--- src/rtl/sm_ctrl_if.sv ---
// Host register bus for sm_ctrl: write/read strobes, address, data and registered read return.
interface sm_ctrl_if;
  logic        wr_en;
  logic        rd_en;
  logic [3:0]  addr;
  logic [31:0] wdata;
  logic [31:0] rdata;
  logic        rvalid;

  modport master (
    output wr_en, rd_en, addr, wdata,
    input  rdata, rvalid
  );

  modport slave (
    input  wr_en, rd_en, addr, wdata,
    output rdata, rvalid
  );
endinterface

--- src/rtl/sm_ctrl.sv ---
// State-machine controller: per-SM enables, fractional-free clock dividers, restart strobes
// and wrap registers behind a small host register map.
module sm_ctrl #(
  parameter int unsigned NUM_SM = 4
) (
  input  logic                  clk,
  input  logic                  rst,
  sm_ctrl_if.slave              bus,
  output logic [NUM_SM-1:0]     sm_tick,
  output logic [NUM_SM-1:0]     sm_restart,
  output logic [5*NUM_SM-1:0]   wrap_top,
  output logic [5*NUM_SM-1:0]   wrap_bottom
);

  localparam logic [3:0] AddrCtrl = 4'h0;

  logic [NUM_SM-1:0] en_q, en_d;
  logic [NUM_SM-1:0] restart_q, restart_d;
  logic [15:0]       int_q [NUM_SM];
  logic [15:0]       int_d [NUM_SM];
  logic [15:0]       cnt_q [NUM_SM];
  logic [15:0]       cnt_d [NUM_SM];
  logic [4:0]        wbot_q [NUM_SM];
  logic [4:0]        wbot_d [NUM_SM];
  logic [4:0]        wtop_q [NUM_SM];
  logic [4:0]        wtop_d [NUM_SM];
  logic [31:0]       rdata_q, rdata_d;
  logic              rvalid_q, rvalid_d;

  logic              ctrl_wr;
  logic [NUM_SM-1:0] cnt_clr;
  logic [NUM_SM-1:0] at_last;
  logic [16:0]       div   [NUM_SM];
  logic [16:0]       last  [NUM_SM];

  // Register writes and divider counters.
  always_comb begin
    ctrl_wr   = bus.wr_en && (bus.addr == AddrCtrl);
    en_d      = en_q;
    restart_d = '0;
    cnt_clr   = '0;
    sm_tick   = '0;
    at_last   = '0;
    if (ctrl_wr) begin
      en_d      = bus.wdata[NUM_SM-1:0];
      restart_d = bus.wdata[4 +: NUM_SM];
      cnt_clr   = bus.wdata[8 +: NUM_SM];
    end
    for (int i = 0; i < NUM_SM; i++) begin
      int_d[i]  = int_q[i];
      wbot_d[i] = wbot_q[i];
      wtop_d[i] = wtop_q[i];
      if (bus.wr_en && (bus.addr == 4'(1 + i))) begin
        int_d[i]   = bus.wdata[31:16];
        cnt_clr[i] = 1'b1;
      end
      if (bus.wr_en && (bus.addr == 4'(5 + i))) begin
        wbot_d[i] = bus.wdata[4:0];
        wtop_d[i] = bus.wdata[12:8];
      end
      // INT of zero selects the full 65536 divide; 17 bits keep D-1 exact.
      div[i]     = (int_q[i] == 16'd0) ? 17'h10000 : {1'b0, int_q[i]};
      last[i]    = div[i] - 17'd1;
      at_last[i] = ({1'b0, cnt_q[i]} == last[i]);
      sm_tick[i] = en_q[i] & at_last[i];
      cnt_d[i]   = cnt_q[i];
      if (cnt_clr[i]) begin
        cnt_d[i] = '0;
      end else if (en_q[i]) begin
        cnt_d[i] = at_last[i] ? 16'd0 : cnt_q[i] + 16'd1;
      end
    end
  end

  // Read return uses pre-write state, so a same-cycle write is not visible.
  always_comb begin
    rvalid_d = bus.rd_en;
    rdata_d  = rdata_q;
    if (bus.rd_en) begin
      rdata_d = '0;
      if (bus.addr == AddrCtrl) begin
        rdata_d[NUM_SM-1:0] = en_q;
      end
      for (int i = 0; i < NUM_SM; i++) begin
        if (bus.addr == 4'(1 + i)) begin
          rdata_d[31:16] = int_q[i];
        end
        if (bus.addr == 4'(5 + i)) begin
          rdata_d[4:0]  = wbot_q[i];
          rdata_d[12:8] = wtop_q[i];
        end
      end
    end
  end

  always_ff @(posedge clk or posedge rst) begin
    if (rst) begin
      en_q      <= '0;
      restart_q <= '0;
      rdata_q   <= '0;
      rvalid_q  <= 1'b0;
      for (int i = 0; i < NUM_SM; i++) begin
        int_q[i]  <= 16'd1;
        cnt_q[i]  <= '0;
        wbot_q[i] <= 5'd31;
        wtop_q[i] <= 5'd0;
      end
    end else begin
      en_q      <= en_d;
      restart_q <= restart_d;
      rdata_q   <= rdata_d;
      rvalid_q  <= rvalid_d;
      for (int i = 0; i < NUM_SM; i++) begin
        int_q[i]  <= int_d[i];
        cnt_q[i]  <= cnt_d[i];
        wbot_q[i] <= wbot_d[i];
        wtop_q[i] <= wtop_d[i];
      end
    end
  end

  always_comb begin
    wrap_top    = '0;
    wrap_bottom = '0;
    for (int i = 0; i < NUM_SM; i++) begin
      wrap_top[5*i +: 5]    = wtop_q[i];
      wrap_bottom[5*i +: 5] = wbot_q[i];
    end
  end

  assign sm_restart = restart_q;
  assign bus.rdata  = rdata_q;
  assign bus.rvalid = rvalid_q;

endmodule
--- src/flat_wrapper.sv ---
// flat-port wrapper written by rule: the top's interface ports become plain ports
module sm_ctrl_flat 
#(
  parameter int unsigned NUM_SM = 4
)
  (clk, rst, sm_tick, sm_restart, wrap_top, wrap_bottom, bus_wr_en, bus_rd_en, bus_addr, bus_wdata, bus_rdata, bus_rvalid);
  sm_ctrl_if bus_i ();
  input  logic clk;
  input  logic rst;
  output logic [NUM_SM-1:0] sm_tick;
  output logic [NUM_SM-1:0] sm_restart;
  output logic [5*NUM_SM-1:0] wrap_top;
  output logic [5*NUM_SM-1:0] wrap_bottom;
  input wire logic [$bits(bus_i.wr_en)-1:0] bus_wr_en;
  input wire logic [$bits(bus_i.rd_en)-1:0] bus_rd_en;
  input wire logic [$bits(bus_i.addr)-1:0] bus_addr;
  input wire logic [$bits(bus_i.wdata)-1:0] bus_wdata;
  output wire logic [$bits(bus_i.rdata)-1:0] bus_rdata;
  output wire logic [$bits(bus_i.rvalid)-1:0] bus_rvalid;
  assign bus_i.wr_en = bus_wr_en;
  assign bus_i.rd_en = bus_rd_en;
  assign bus_i.addr = bus_addr;
  assign bus_i.wdata = bus_wdata;
  assign bus_rdata = bus_i.rdata;
  assign bus_rvalid = bus_i.rvalid;
  sm_ctrl #(.NUM_SM(NUM_SM)) u_core (.clk(clk), .rst(rst), .bus(bus_i), .sm_tick(sm_tick), .sm_restart(sm_restart), .wrap_top(wrap_top), .wrap_bottom(wrap_bottom));
endmodule
--- config.mk ---
export PLATFORM = asap7
export DESIGN_NAME = sm_ctrl_flat
export DESIGN_NICKNAME = d
export VERILOG_FILES = /design/src/rtl/sm_ctrl_if.sv /design/src/rtl/sm_ctrl.sv /design/src/flat_wrapper.sv
export SDC_FILE = /design/constraint.sdc
export NUM_CORES = 1
export LEC_CHECK = 0
export ABC_AREA = 1
export BUFFER_PORTS_ARGS = -buffer_cell BUFx3_ASAP7_75t_R
export CAP_MARGIN = 10
export CORE_UTILIZATION = 61
export CORNER = BC
export CTS_BUF_LIST = BUFx16f_ASAP7_75t_R
export DETAILED_ROUTE_END_ITERATION = 8
export PLACE_DENSITY = 0.92
export SKIP_LAST_GASP = 1
export SLEW_MARGIN = 10
export SYNTH_ARGS = -nofsm -noshare
export SYNTH_HDL_FRONTEND = slang
export SYNTH_SLANG_ARGS = --single-unit
--- constraint.sdc ---
# times in ps, capacitances in fF
create_clock -name clk -period 748 [get_ports clk]
set_input_delay 149.6 -clock clk [delete_from_list [all_inputs] [get_ports clk]]
set_output_delay 149.6 -clock clk [all_outputs]
set_load 3 [all_outputs]
After elaboration in Yosys (flattened, before gate mapping)
Cells that the tools add are included.

Add/subtract/negate cells: 8. Equal/unequal tests: 12. Mux-type cells: 35. Bitwise operators: 4. Reductions and logical operators: 18.

Operators by type and width (number): 2-to-1 mux 16 bit (16); == test 16 x 17 -> 1 bit (4); 2-to-1 mux 17 bit (4); subtractor 17 x 1 -> 17 bit, second input constant (4); adder 16 x 1 -> 16 bit, second input constant (4); zero test 16 bit (4); 2-to-1 mux 5 bit (8); == test 4 x 3 -> 1 bit, second input constant (4); 2-to-1 mux 4 bit (3); logical AND 1 bit (9); == test 4 x 2 -> 1 bit, second input constant (2); nonzero test 2 bit (4); AND 1 bit (4); == test 4 x 1 -> 1 bit, second input constant (1); == test 4 bit, second input constant (1); zero test 4 bit (1); 2-to-1 mux 1 bit (4).

Register bits: 203. Input port bits: 40. Output and inout bits: 81. Word-level logic and storage cells: 97.

Logic depth before layout (Yosys ltp)
Gate-level depths: netlist (run 1).

Depth in word-level cells: 7. Mapped depth: 12.

Worst setup path after synthesis (run 1)
Ideal clock, no wire load.

Kind: flip-flop to output port. From: register u_core.int_q[16] in the netlist's numbering. To: output port sm_tick[2]. Data arrival time: 252.1 ps. Data required time: 598.4 ps. Path slack: 346.3 ps. Cell stages (with the launch flop): 11. Buffers on the path: 1. Cells stage by stage: DFFASRHQNx1 NAND2x2 NOR2x2 NAND2x2 NOR2x2 XOR2x2 XOR2x1 NOR2x2 NAND2x2 BUFx12f NOR3x1.

Word-level cells in the longest chain between the ends: 5.

Ends and longest elaborated chain: start: declaration (line sm_ctrl.sv:19) `logic [15:0] int_q [NUM_SM];`; start signal: indexed assignment (line sm_ctrl.sv:114) `int_q[i] <= int_d[i];`; zero test 16 bit (line sm_ctrl.sv:62) `div[i] = (int_q[i] == 16'd0) ? 17'h10000 : {1'b0, int_q[i]};`; 2-to-1 mux 17 bit * (line sm_ctrl.sv:62); subtractor 17 x 1 -> 17 bit * (line sm_ctrl.sv:63) `last[i] = div[i] - 17'd1;`; == test 16 x 17 -> 1 bit * (line sm_ctrl.sv:64) `at_last[i] = ({1'b0, cnt_q[i]} == last[i]);`; AND 1 bit * (line sm_ctrl.sv:65) `sm_tick[i] = en_q[i] & at_last[i];`; end: declaration (line flat_wrapper.sv:10) `output logic [NUM_SM-1:0] sm_tick;`.

Every way passes the cells marked *; elsewhere a longest branch is shown, timed or not.

Worst setup path in the final report (run 1)
Same ends and word-level chain as after synthesis.

==> results of run 1 <==
==> where the power goes <==
part / internal (mW) / leakage (nW) / switching, mW
clock network: 0.165 / 4.65 / 0.154
logic: 0.318 / 88.9 / 0.392
registers: 0.428 / 22.5 / 0.0974
==> synth_stat cells (5+ instances only) <==
library cell	number	area share (%)
INVx1	253	5.4
NAND2x1	209	8.9
NOR2x1	206	8.8
DFFASRHQNx1	203	37
AO21x1	169	7.2
OAI21x1	102	5.8
XOR2x2	78	6.1
BUFx2	62	2.2
AND3x1	53	2.3
AND2x2	47	2.0
AO32x1	30	1.7
NAND3x1	28	2.2
OA22x2	18	1.3
XNOR2x2	17	1.3
NOR3x1	16	1.2
OA21x2	12	0.60
NOR2x2	11	0.78
AOI21x1	10	0.57
OR4x1	10	0.50
NAND2x2	9	0.64
AND4x1	5	0.25
==> stage by stage <==
stage	total power, mW	utilization [%]	std cells	hold slack (ps)
floorplan	1.14	-	1788	39.1
global placement	1.22	67.2	1965	40.6
detailed placement	1.24	67.2	1965	40.7
CTS	1.55	68.7	1985	41.8
global route	1.60	68.7	1985	43.0
finish	1.55	68.7	1985	42.7
==> worst reg2reg max path, delay by kind of cell, from the launching register on <==
family	cells	stage delay, ps
flops	1	63
xor+xnor	2	48
compound gates	1	26
simple gates	7	146
==> metal layers <==
layer / up-vias / wire [µm] / share of wire [%]
M3: 1105 / 2200 / 52
M7: - / 0 / 0
M2: 7679 / 1240 / 29
M4: 120 / 639 / 15
M6: 0 / 0 / 0
M5: 0 / 154 / 3.6
M1: 5311 / - / -
==> sequential cells by signal, summed over array words and instances, names as in the netlist <==
signal / count
u_core.wrap_top: 20
u_core.cnt_q: 64
u_core.en_q: 4
u_core.int_q: 64
u_core.wrap_bottom: 20
u_core.sm_restart: 4
u_core.bus.rdata: 26
u_core.bus.rvalid: 1
==> logic make-up (layout without fill, tap and decap cells) <==
| family | after synthesis | count (layout) | share of synthesized area [%] |
|---|---|---|---|
| xor+xnor | 98 | 98 | 7.67 |
| flops | 203 | 203 | 37.5 |
| buf+inv | 323 | 386 | 8.24 |
| other cells | 2 | 209 | 0.0426 |
| compound gates | 352 | 352 | 18.1 |
| simple gates | 603 | 603 | 28.5 |
==> layout make-up <==
cell class	count	area, µm²	share of cell area, %
Clock buffer	13	4.17	1.83
Clock inverter	7	0.787	0.346
Inverter	253	11.1	4.88
Multi-Input combinational cell	1053	112	49.0
Sequential cell	203	77.0	33.8
Tap cell	134	3.91	1.72
Tie cell	209	9.14	4.02
Timing Repair Buffer	113	9.94	4.37
==> worst max-delay path by stage <==
stage                            startpoint                           end  slack, ps  cells past startpoint
2_1_floorplan                           rst   u_core.int_q[0]$_DFFE_PP1P_         47                      1
3_3_place_gp                    bus_addr[1]  u_core.cnt_q[40]$_DFFE_PP0P_        264                     10
3_5_place_dp                    bus_addr[1]  u_core.cnt_q[40]$_DFFE_PP0P_        261                     10
4_1_cts        u_core.int_q[16]$_DFFE_PP1P_                    sm_tick[2]        255                     10
5_1_grt        u_core.int_q[16]$_DFFE_PP1P_                    sm_tick[2]        241                     10
6_report       u_core.int_q[16]$_DFFE_PP1P_                    sm_tick[2]        252                     10
==> metrics, run 1 <==
Remaining DRCs=0; vias per inst=7.16; r2r worst-path depth=10; RSZ-0062 raised after global routing=false; most common cell after layout, fill and taps aside=INVx1; critical path type=reg2out; final count of negative-setup-slack endpoints=0; fraction of layout cells with a size suffix above 1=17.9%; largest net degree at the start of global routing=74; post-synthesis cell type count=36; post-route ant nets=0; routability cong.=0.578; M4 Use GR=3.94%; DRT iter0 DRCs=463; Final period util=66.3%; hold_sp=u_core.bus.rdata[3]$_DFFE_PP0P_; Tightest Hold Check Type=reg2reg; Lkg Pwr=116 nW; Max VDD drop=2.55 mV; Die H=20.4 µm; crit-path max FO=17; hold path cells=1; register bit count reported by yosys=203; first-pass GRT wire length=6.68 mm; DP HPWL=3.24 mm; Post-Synthesis Mean Instance Area=0.130 µm²; clock transition at the registers of the reported paths=14 ps; Routed WL=4.23 mm; CP max-delay cell=DFFASRHQNx1; Starting Density=62.0%; Max-slew headroom=32.5%; vias=14215; Least-Margin Pin Slew=216 ps; cts hold-fix bufs=0; later-pin clock latency in the skew report=55 ps; Post-synth ARST share=100%; synthesized cell area=205 µm²; Worst path top cell family by delay=simple AND/OR/NAND/NOR gates; Max stage delay on crit path=63 ps; IO Port Bufs=111; Die ar.=414 µm²; CTS Root Cell=BUFx16f; row cnt=67; Layout area overhead=10.7%; ys flop type=DFFASRHQNx1; post_cts resized=0; RR Endpoint=u_core.cnt_q[23]$_DFFE_PP0P_; Overall Global Routing Usage=12.5%; Core ar.=331 µm²; post-CTS setup buffer count=0; sequential fraction of the synthesis area=37.5%; Pre-antenna DRT Iters=5; vias in the first global route=13331; R2R setup slack=450 ps; max frequency=2.02 GHz; Worst setup EP type=primary output; PD cells=6830 nW/µm²; routed length per instance=2.13 µm; cell area after layout=228 µm²; synthesized instance count=1581; H-tree levels=1; Reg-to-Reg Start=u_core.int_q[16]$_DFFE_PP1P_; Startpoint Class=register; Placed Area=223 µm²; final worst slack=252 ps; Yosys Warn Count=1; Max Transition Viols Final=0; die width=20.4 µm; gr ovfl total=0; Final TNS setup=0 ps; cts bufs inserted=13; CTS tree=done; IO Pins=121; Most Crowded Layer GR=M2; crit path buf inv count=1; Net count, final=1886; Req. time, crit path=598 ps; Clock Sink Count=203; GR Layer Usage M2=27.1%; Worst Skew=7.18 ps; Hold Crit Endpoint=u_core.bus.rdata[3]$_DFFE_PP0P_; Ant. Diodes=0; Fillers=1528; M3 Use GR=27.0%; max_cap viols=0; DP Worst Slack=261 ps; CP Cell Sequence=NAND2x2 -> NOR2x2 -> NAND2x2 -> NOR2x2 -> XOR2x2 -> XOR2x1 -> NOR2x2 -> NAND2x2 -> NOR3x1 -> BUFx3; CP arrival=347 ps; Max Root-Sink Buffers=3; min cycle time layout=496 ps; most frequent cells in the layout=INVx1 (254), NAND2x1 (209), NOR2x1 (206), DFFASRHQNx1 (203), TIEHIx1 (203); status=finished, final reports clean; Hold Vio Cnt, Final=0
Note: power is estimated with default switching activity, not from simulation.
==> run 2: changes to the inputs <==
--- a/config.mk
+++ b/config.mk
@@ -5,14 +5,14 @@
 export SDC_FILE = /design/constraint.sdc
 export NUM_CORES = 1
 export LEC_CHECK = 0
-export ABC_AREA = 1
+export ABC_AREA = 0
 export BUFFER_PORTS_ARGS = -buffer_cell BUFx3_ASAP7_75t_R
 export CAP_MARGIN = 10
-export CORE_UTILIZATION = 61
+export CORE_UTILIZATION = 55
 export CORNER = BC
 export CTS_BUF_LIST = BUFx16f_ASAP7_75t_R
 export DETAILED_ROUTE_END_ITERATION = 8
-export PLACE_DENSITY = 0.92
+export PLACE_DENSITY = 0.88
 export SKIP_LAST_GASP = 1
 export SLEW_MARGIN = 10
 export SYNTH_ARGS = -nofsm -noshare
==> constraint.sdc (replaced) <==
# times in ps, capacitances in fF
create_clock -name clk -period 439 [get_ports clk]
set_input_delay 87.8 -clock clk [delete_from_list [all_inputs] [get_ports clk]]
set_output_delay 87.8 -clock clk [all_outputs]
set_load 3 [all_outputs]
==> run 2 against run 1 <==
Effect of this change: total power up 42%; sequential power up 75%; clock-buffer cell count unchanged; worst hold slack worse by 4.0 ps; global-route usage down 1.6 points; clock power up 67%; largest cell class unchanged; largest power group is now sequential cells; highest routed layer unchanged.
==> metrics, run 2 <==
hold_sp=u_core.bus.rdata[4]$_DFFE_PP0P_ (was u_core.bus.rdata[3]$_DFFE_PP0P_); Max Transition Viols Final=0 (unchanged); routability cong.=0.588 (was 0.578); Max VDD drop=3.96 mV (was 2.55 mV); cts bufs inserted=12 (was 13); Routed WL=3.74 mm (was 4.23 mm); synthesized cell area=183 µm² (was 205 µm²); Lkg Pwr=106 nW (was 116 nW); area share of the largest cell type after synthesis=42.2% (was 37.5%); Hold Slack=38.6 ps (was 42.7 ps); synthesized instance count=1307 (was 1581); crit-path max FO=22 (was 17); Die ar.=409 µm² (was 414 µm²); Ant. Diodes=0 (unchanged); CTS Root Cell=BUFx16f (unchanged); CP arrival=333 ps (was 347 ps); Reg-to-Reg Start=u_core.int_q[18]$_DFFE_PP0P_ (was u_core.int_q[16]$_DFFE_PP1P_); clock transition at the registers of the reported paths=13 ps (was 14 ps); most frequent cells in the layout=DFFASRHQNx1 (203), TIEHIx1 (203), INVx1 (185), OA21x2 (118) (was INVx1 (254), NAND2x1 (209), NOR2x1 (206), DFFASRHQNx1 (203), TIEHIx1 (203)); later-pin clock latency in the skew report=53 ps (was 55 ps); H-tree levels=1 (unchanged); Tightest Hold Check Type=reg2reg (unchanged); min cycle time layout=421 ps; post-route ant nets=0 (unchanged); Pre-antenna DRT Iters=4 (was 5); total power=2.20 mW (was 1.55 mW); r2r worst-path depth=8 (was 10); final count of negative-setup-slack endpoints=0 (unchanged); fraction of layout cells with a size suffix above 1=29.7% (was 17.9%); Max Root-Sink Buffers=3 (unchanged); max_cap viols=0 (unchanged); Starting Density=55.6% (was 62.0%); post_cts resized=0 (unchanged); Yosys Warn Count=1 (unchanged); Layout area overhead=11.9% (was 10.7%); gr ovfl total=0 (unchanged); DP HPWL=2.83 mm (was 3.24 mm); ys flop type=DFFASRHQNx1 (unchanged); vias=13275 (was 14215); largest net degree at the start of global routing=67 (was 74); status=finished, final reports clean (unchanged); Least-Margin Pin Slew=148 ps (was 216 ps); routed length per instance=2.20 µm (was 2.13 µm); cts hold-fix bufs=0 (unchanged); post-synthesis cell type count=39 (was 36); post-CTS setup buffer count=0 (unchanged); vias per inst=7.80 (was 7.16); row cnt=67 (unchanged); Worst setup EP type=primary output (unchanged); cell taking the most area after synthesis=DFFASRHQNx1 (unchanged); Finished Layout Cells=1702 (was 1985); count leader, synth=DFFASRHQNx1 (was INVx1); cell seen most often among critical-path stages=AND4x1; PD cells=10800 nW/µm² (was 6830 nW/µm²); Fillers=1618 (was 1528); area taken by multi-input logic gates=90.8 µm² (was 112 µm²); Net count, final=1602 (was 1886); critical path type=reg2out (unchanged); Post-Synthesis Mean Instance Area=0.140 µm² (was 0.130 µm²); placed cell count=1682 (was 1965); sequential fraction of the synthesis area=42.2% (was 37.5%); first-pass GRT wire length=5.89 mm (was 6.68 mm); Core ar.=328 µm² (was 331 µm²); hold path cells=1 (unchanged); DRT iter0 DRCs=446 (was 463); IO Port Bufs=111 (unchanged); CTS tree=done (unchanged); vias in the first global route=11745 (was 13331); Overall Global Routing Usage=10.8% (was 12.5%); CP Cell Sequence=AND4x1 -> AND3x1 -> XNOR2x2 -> AND4x1 -> AND3x1 -> AND4x1 -> BUFx3 (was NAND2x2 -> NOR2x2 -> NAND2x2 -> NOR2x2 -> XOR2x2 -> XOR2x1 -> NOR2x2 -> NAND2x2 -> NOR3x1 -> BUFx3); Post-synth ARST share=100% (unchanged); Final period util=95.9%; Remaining DRCs=0 (unchanged); register bit count reported by yosys=203 (unchanged); Max stage delay on crit path=78 ps (was 63 ps); Max-slew headroom=53.8% (was 32.5%); IO Pins=121 (unchanged); top area cells in the synthesized netlist=DFFASRHQNx1 (42%), OA21x2 (6.6%), NAND2x1 (5.6%) (was DFFASRHQNx1 (37%), NAND2x1 (8.9%), NOR2x1 (8.8%)); CP max-delay cell=AND4x1 (was DFFASRHQNx1); register area=77.0 µm² (unchanged); most frequent cells after synthesis=DFFASRHQNx1 (203), INVx1 (185), OA21x2 (118) (was INVx1 (253), NAND2x1 (209), NOR2x1 (206)); RSZ-0062 raised after global routing=false (unchanged); Hold Vio Cnt, Final=0 (unchanged); max frequency=2.38 GHz; die width=20.2 µm (was 20.4 µm); Worst Skew=4.93 ps (was 7.18 ps); Startpoint Class=register (unchanged); Req. time, crit path=351 ps (was 598 ps); Crit. Startpoint=u_core.int_q[18]$_DFFE_PP0P_ (was u_core.int_q[16]$_DFFE_PP1P_); Final TNS setup=0 ps (unchanged); Clock Sink Count=203 (unchanged); Die H=20.2 µm (was 20.4 µm)
run 2: cell count changes after synthesis, sizes merged, moves of 31 or more:
cell	before	now
AND4	5	44
AO21	169	78
AOI21	10	41
INV	253	185
NAND2	218	117
NOR2	217	29
OA21	12	118
OA211	0	46
OAI21	102	8
OR3	0	34
XOR2	81	37
run 2: kinds of logic (layout without fill, tap and decap cells):
kind of cell / after synthesis / count (layout) / synth area share [%]
compound gates: 364 / 364 / 22.5
flops: 203 / 203 / 42.2
other cells: 2 / 209 / 0.0479
simple gates: 386 / 386 / 20.1
xor+xnor: 82 / 82 / 7.21
buf+inv: 270 / 324 / 8.03
run 2: where the power goes:
group | switching, mW | leakage (nW) | internal, mW
sequential | 0.193 | 23.6 | 0.725
clock | 0.251 | 4.58 | 0.279
combinational | 0.340 | 77.5 | 0.415
total | 0.785 | 106 | 1.42
run 2: critical path: cells and delay by family, from the launching register on:
kind	cells	cell delay, ps
simple gates	5	177
flops	1	57
xor+xnor	1	23
buf+inv	1	16
run 2: worst paths after layout:
| check | end | slack (ps) |
|---|---|---|
| hold / removal | u_core.bus.rdata[4]$_DFFE_PP0P_ | 39 |
| setup reg to reg | u_core.cnt_q[22]$_DFFE_PP0P_ | 74 |
| setup / recovery | sm_tick[2] | 18 |
| hold reg to reg | u_core.bus.rdata[4]$_DFFE_PP0P_ | 39 |
| min in group asynchronous | u_core.int_q[45]$_DFFE_PP0P_ | 56 |
| max in group asynchronous | u_core.wrap_bottom[10]$_DFFE_PP1P_ | 252 |
run 2: area by class of cell:
type	count	share of cell area (%)
Clock buffer	13	2.04
Clock inverter	7	0.250
Inverter	185	3.98
Multi-Input combinational cell	832	44.5
Sequential cell	203	37.7
Tap cell	134	1.91
Tie cell	209	4.48
Timing Repair Buffer	119	5.16
run 2: through the flow:
step	cell area (µm²)	worst slack, ps	util (%)
floorplan	192	71.8	-
global placement	199	83.2	60.8
detailed placement	199	79.2	60.8
CTS	204	20.7	62.2
global route	204	12.8	62.2
finish	204	18.1	62.2
run 2: per-layer routing:
metal / wire length, µm / vias up / global-route usage (%)
M1: - / 4823 / -
M6: 0 / 0 / 0
M3: 1890 / 1070 / 22.4
M5: 120 / 0 / 2.48
M2: 1210 / 7288 / 25.7
M4: 519 / 94 / 2.33
M7: 0 / - / 0
==> run 3: changes to the inputs <==
==> constraint.sdc (replaced) <==
# times in ps, capacitances in fF
create_clock -name clk -period 380 [get_ports clk]
set_input_delay 76 -clock clk [delete_from_list [all_inputs] [get_ports clk]]
set_output_delay 76 -clock clk [all_outputs]
set_load 3 [all_outputs]
==> run 3 against run 2 <==
Effect of this change: sequential power grew 14%; final area grew 1.2%; total power grew 17%; clock-buffer cell count is the same; global-route usage is essentially flat; flip-flop and latch count is the same; clock power grew 17%; final cell count grew 1.4%; critical endpoint is now sm_tick[1].
==> metrics, run 3 (synthesis gave the netlist of run 2 again) <==
max frequency=2.64 GHz; M3 Routed Length=1.97 mm (was 1.89 mm); CP arrival=302 ps (was 333 ps); routed length per instance=2.19 µm (was 2.20 µm); placed cell count=1692 (was 1682); critical path type=reg2out (unchanged); RSZ-0062 raised after global routing=false (unchanged); Lkg Pwr=108 nW (was 106 nW); Layout area overhead=13.2% (was 11.9%); IO Port Bufs=111 (unchanged); Final TNS setup=0 ps (unchanged); clock transition at the registers of the reported paths=22 ps (was 13 ps); status=finished, final reports clean (unchanged); Core ar.=328 µm² (unchanged); Startpoint Class=register (unchanged); DP HPWL=2.84 mm (was 2.83 mm); DP Worst Slack=39.3 ps (was 79.2 ps); Ant. Diodes=0 (unchanged); vias=13409 (was 13275); Overall Global Routing Usage=10.9% (was 10.8%); vias in the first global route=11880 (was 11745); Remaining DRCs=0 (unchanged); post-route ant nets=0 (unchanged); Setup crit end=sm_tick[1] (was sm_tick[2]); Final period util=99.5%; row cnt=67 (unchanged); largest net degree at the start of global routing=55 (was 67); routability cong.=0.583 (was 0.588); Finished Layout Cells=1725 (was 1702); M2 Routed Length=1.22 mm (was 1.21 mm); cell area after layout=207 µm² (was 204 µm²); Req. time, crit path=304 ps (was 351 ps); Max Root-Sink Buffers=3 (unchanged); final count of negative-setup-slack endpoints=0 (unchanged); later-pin clock latency in the skew report=55 ps (was 53 ps); Net count, final=1626 (was 1602); first-pass GRT wire length=5.91 mm (was 5.89 mm); H-tree levels=1 (unchanged); CTS tree=done (unchanged); vias per inst=7.77 (was 7.80); R2R setup slack=46 ps (was 74 ps); min cycle time layout=378 ps; Least-Margin Pin Slew=152 ps (was 148 ps); Worst Skew=5.88 ps (was 4.93 ps); final worst slack=1.81 ps (was 18.1 ps); CP Cell Sequence=AND5x2 -> AND4x1 -> XNOR2x2 -> AO221x1 -> OR4x1 -> NOR3x1 -> BUFx3 (was AND4x1 -> AND3x1 -> XNOR2x2 -> AND4x1 -> AND3x1 -> AND4x1 -> BUFx3); IO Pins=121 (unchanged); Max stage delay on crit path=59 ps (was 78 ps); PD cells=12400 nW/µm² (was 10800 nW/µm²); cts bufs inserted=13 (was 12); fraction of layout cells with a size suffix above 1=30.8% (was 29.7%); Die H=20.2 µm (unchanged); r2r worst-path depth=8 (unchanged); Max Transition Viols Final=0 (unchanged); CTS Root Cell=BUFx16f (unchanged); Clock Sink Count=203 (unchanged); DRT iter0 DRCs=374 (was 446); Worst setup EP type=primary output (unchanged); Hold Slack=31.3 ps (was 38.6 ps); crit-path max FO=6 (was 22); Max-slew headroom=52.5% (was 53.8%); RR Endpoint=u_core.cnt_q[41]$_DFFE_PP0P_ (was u_core.cnt_q[22]$_DFFE_PP0P_); CP max-delay cell=DFFASRHQNx1 (was AND4x1); M4 WL=469 µm (was 519 µm); Hold Vio Cnt, Final=0 (unchanged); cts hold-fix bufs=0 (unchanged); most frequent cells in the layout=DFFASRHQNx1 (203), TIEHIx1 (203), INVx1 (185), BUFx3 (138), OA21x2 (118) (was DFFASRHQNx1 (203), TIEHIx1 (203), INVx1 (185), OA21x2 (118)); Pre-antenna DRT Iters=4 (unchanged); Tightest Hold Check Type=in2async (was reg2reg); gr ovfl total=0 (unchanged); Starting Density=55.6% (unchanged); max_cap viols=0 (unchanged); die width=20.2 µm (unchanged); Routed WL=3.77 mm (was 3.74 mm); Die ar.=409 µm² (unchanged); Placed Area=200 µm² (was 199 µm²); Max VDD drop=6.33 mV (was 3.96 mV); Reg-to-Reg Start=u_core.int_q[34]$_DFFE_PP0P_ (was u_core.int_q[18]$_DFFE_PP0P_); Crit. Startpoint=u_core.int_q[34]$_DFFE_PP0P_ (was u_core.int_q[18]$_DFFE_PP0P_)
[run 3: changes by cell type in the layout (fill, tap and decap cells not counted)]
cell        delta
BUFx3         +21
CKINVDCx12     +1
AND4x1         -2
INVx4          -1
INVx2          +1
INVx5          -2
BUFx6f         +2
AND4x2         +2
INVx3          +1
[run 3: routing by layer]
layer	GRT usage, %	up-vias	part of all wire, %
M1	-	4871	-
M2	25.3	7430	32
M3	23.5	1013	52
M4	2.01	91	12
M5	2.02	2	2.6
M6	0	2	0
M7	0	-	0.16
[run 3: worst min-delay path by stage]
stage,start,slack (ps),cells after the start,to
after floorplan,u_core.bus.rdata[10]$_DFFE_PP0P_,37,1,u_core.bus.rdata[10]$_DFFE_PP0P_
after global placement,u_core.bus.rdata[4]$_DFFE_PP0P_,38,1,u_core.bus.rdata[4]$_DFFE_PP0P_
after detailed placement,u_core.bus.rdata[16]$_DFFE_PP0P_,39,1,u_core.bus.rdata[16]$_DFFE_PP0P_
after CTS,bus_wdata[6],32,2,u_core.sm_restart[2]$_DFF_PP0_
after global routing,rst,28,2,u_core.sm_restart[1]$_DFF_PP0_
final,rst,31,2,u_core.sm_restart[3]$_DFF_PP0_
[run 3: power breakdown]
part | switching (mW) | internal [mW]
logic | 0.407 | 0.495
registers | 0.213 | 0.837
clock network | 0.296 | 0.324
[run 3: cell type report]
class / instances / area [µm²]
clock buffers: 13 / 4.17
clock inverters: 7 / 0.729
fillers: 1558 / 122
inverters: 185 / 8.14
multi-input cells: 832 / 90.8
flip-flops and latches: 203 / 77.0
well taps: 134 / 3.91
tie cells: 209 / 9.14
repair buffers: 142 / 12.7
[run 3: critical path, delay by kind of cell (launching register included)]
| kind | cells | cell delay, ps |
|---|---|---|
| simple gates | 4 | 117 |
| flops | 1 | 59 |
| xor+xnor | 1 | 29 |
| compound gates | 1 | 22 |
| buf+inv | 1 | 18 |
[run 3: stage by stage]
step | total power [mW] | utilization, %
after floorplan | 1.80 | -
after global placement | 1.92 | 61.0
after detailed placement | 1.94 | 61.0
after CTS | 2.55 | 62.5
after global routing | 2.63 | 62.9
final | 2.57 | 62.9
[run 3: what timing repair did]
action                     in CTS  in global routing
pin swaps                       0                  1
resized for setup               2                  0
setup endpoints to repair       2                  2
setup buffers                   0                 13
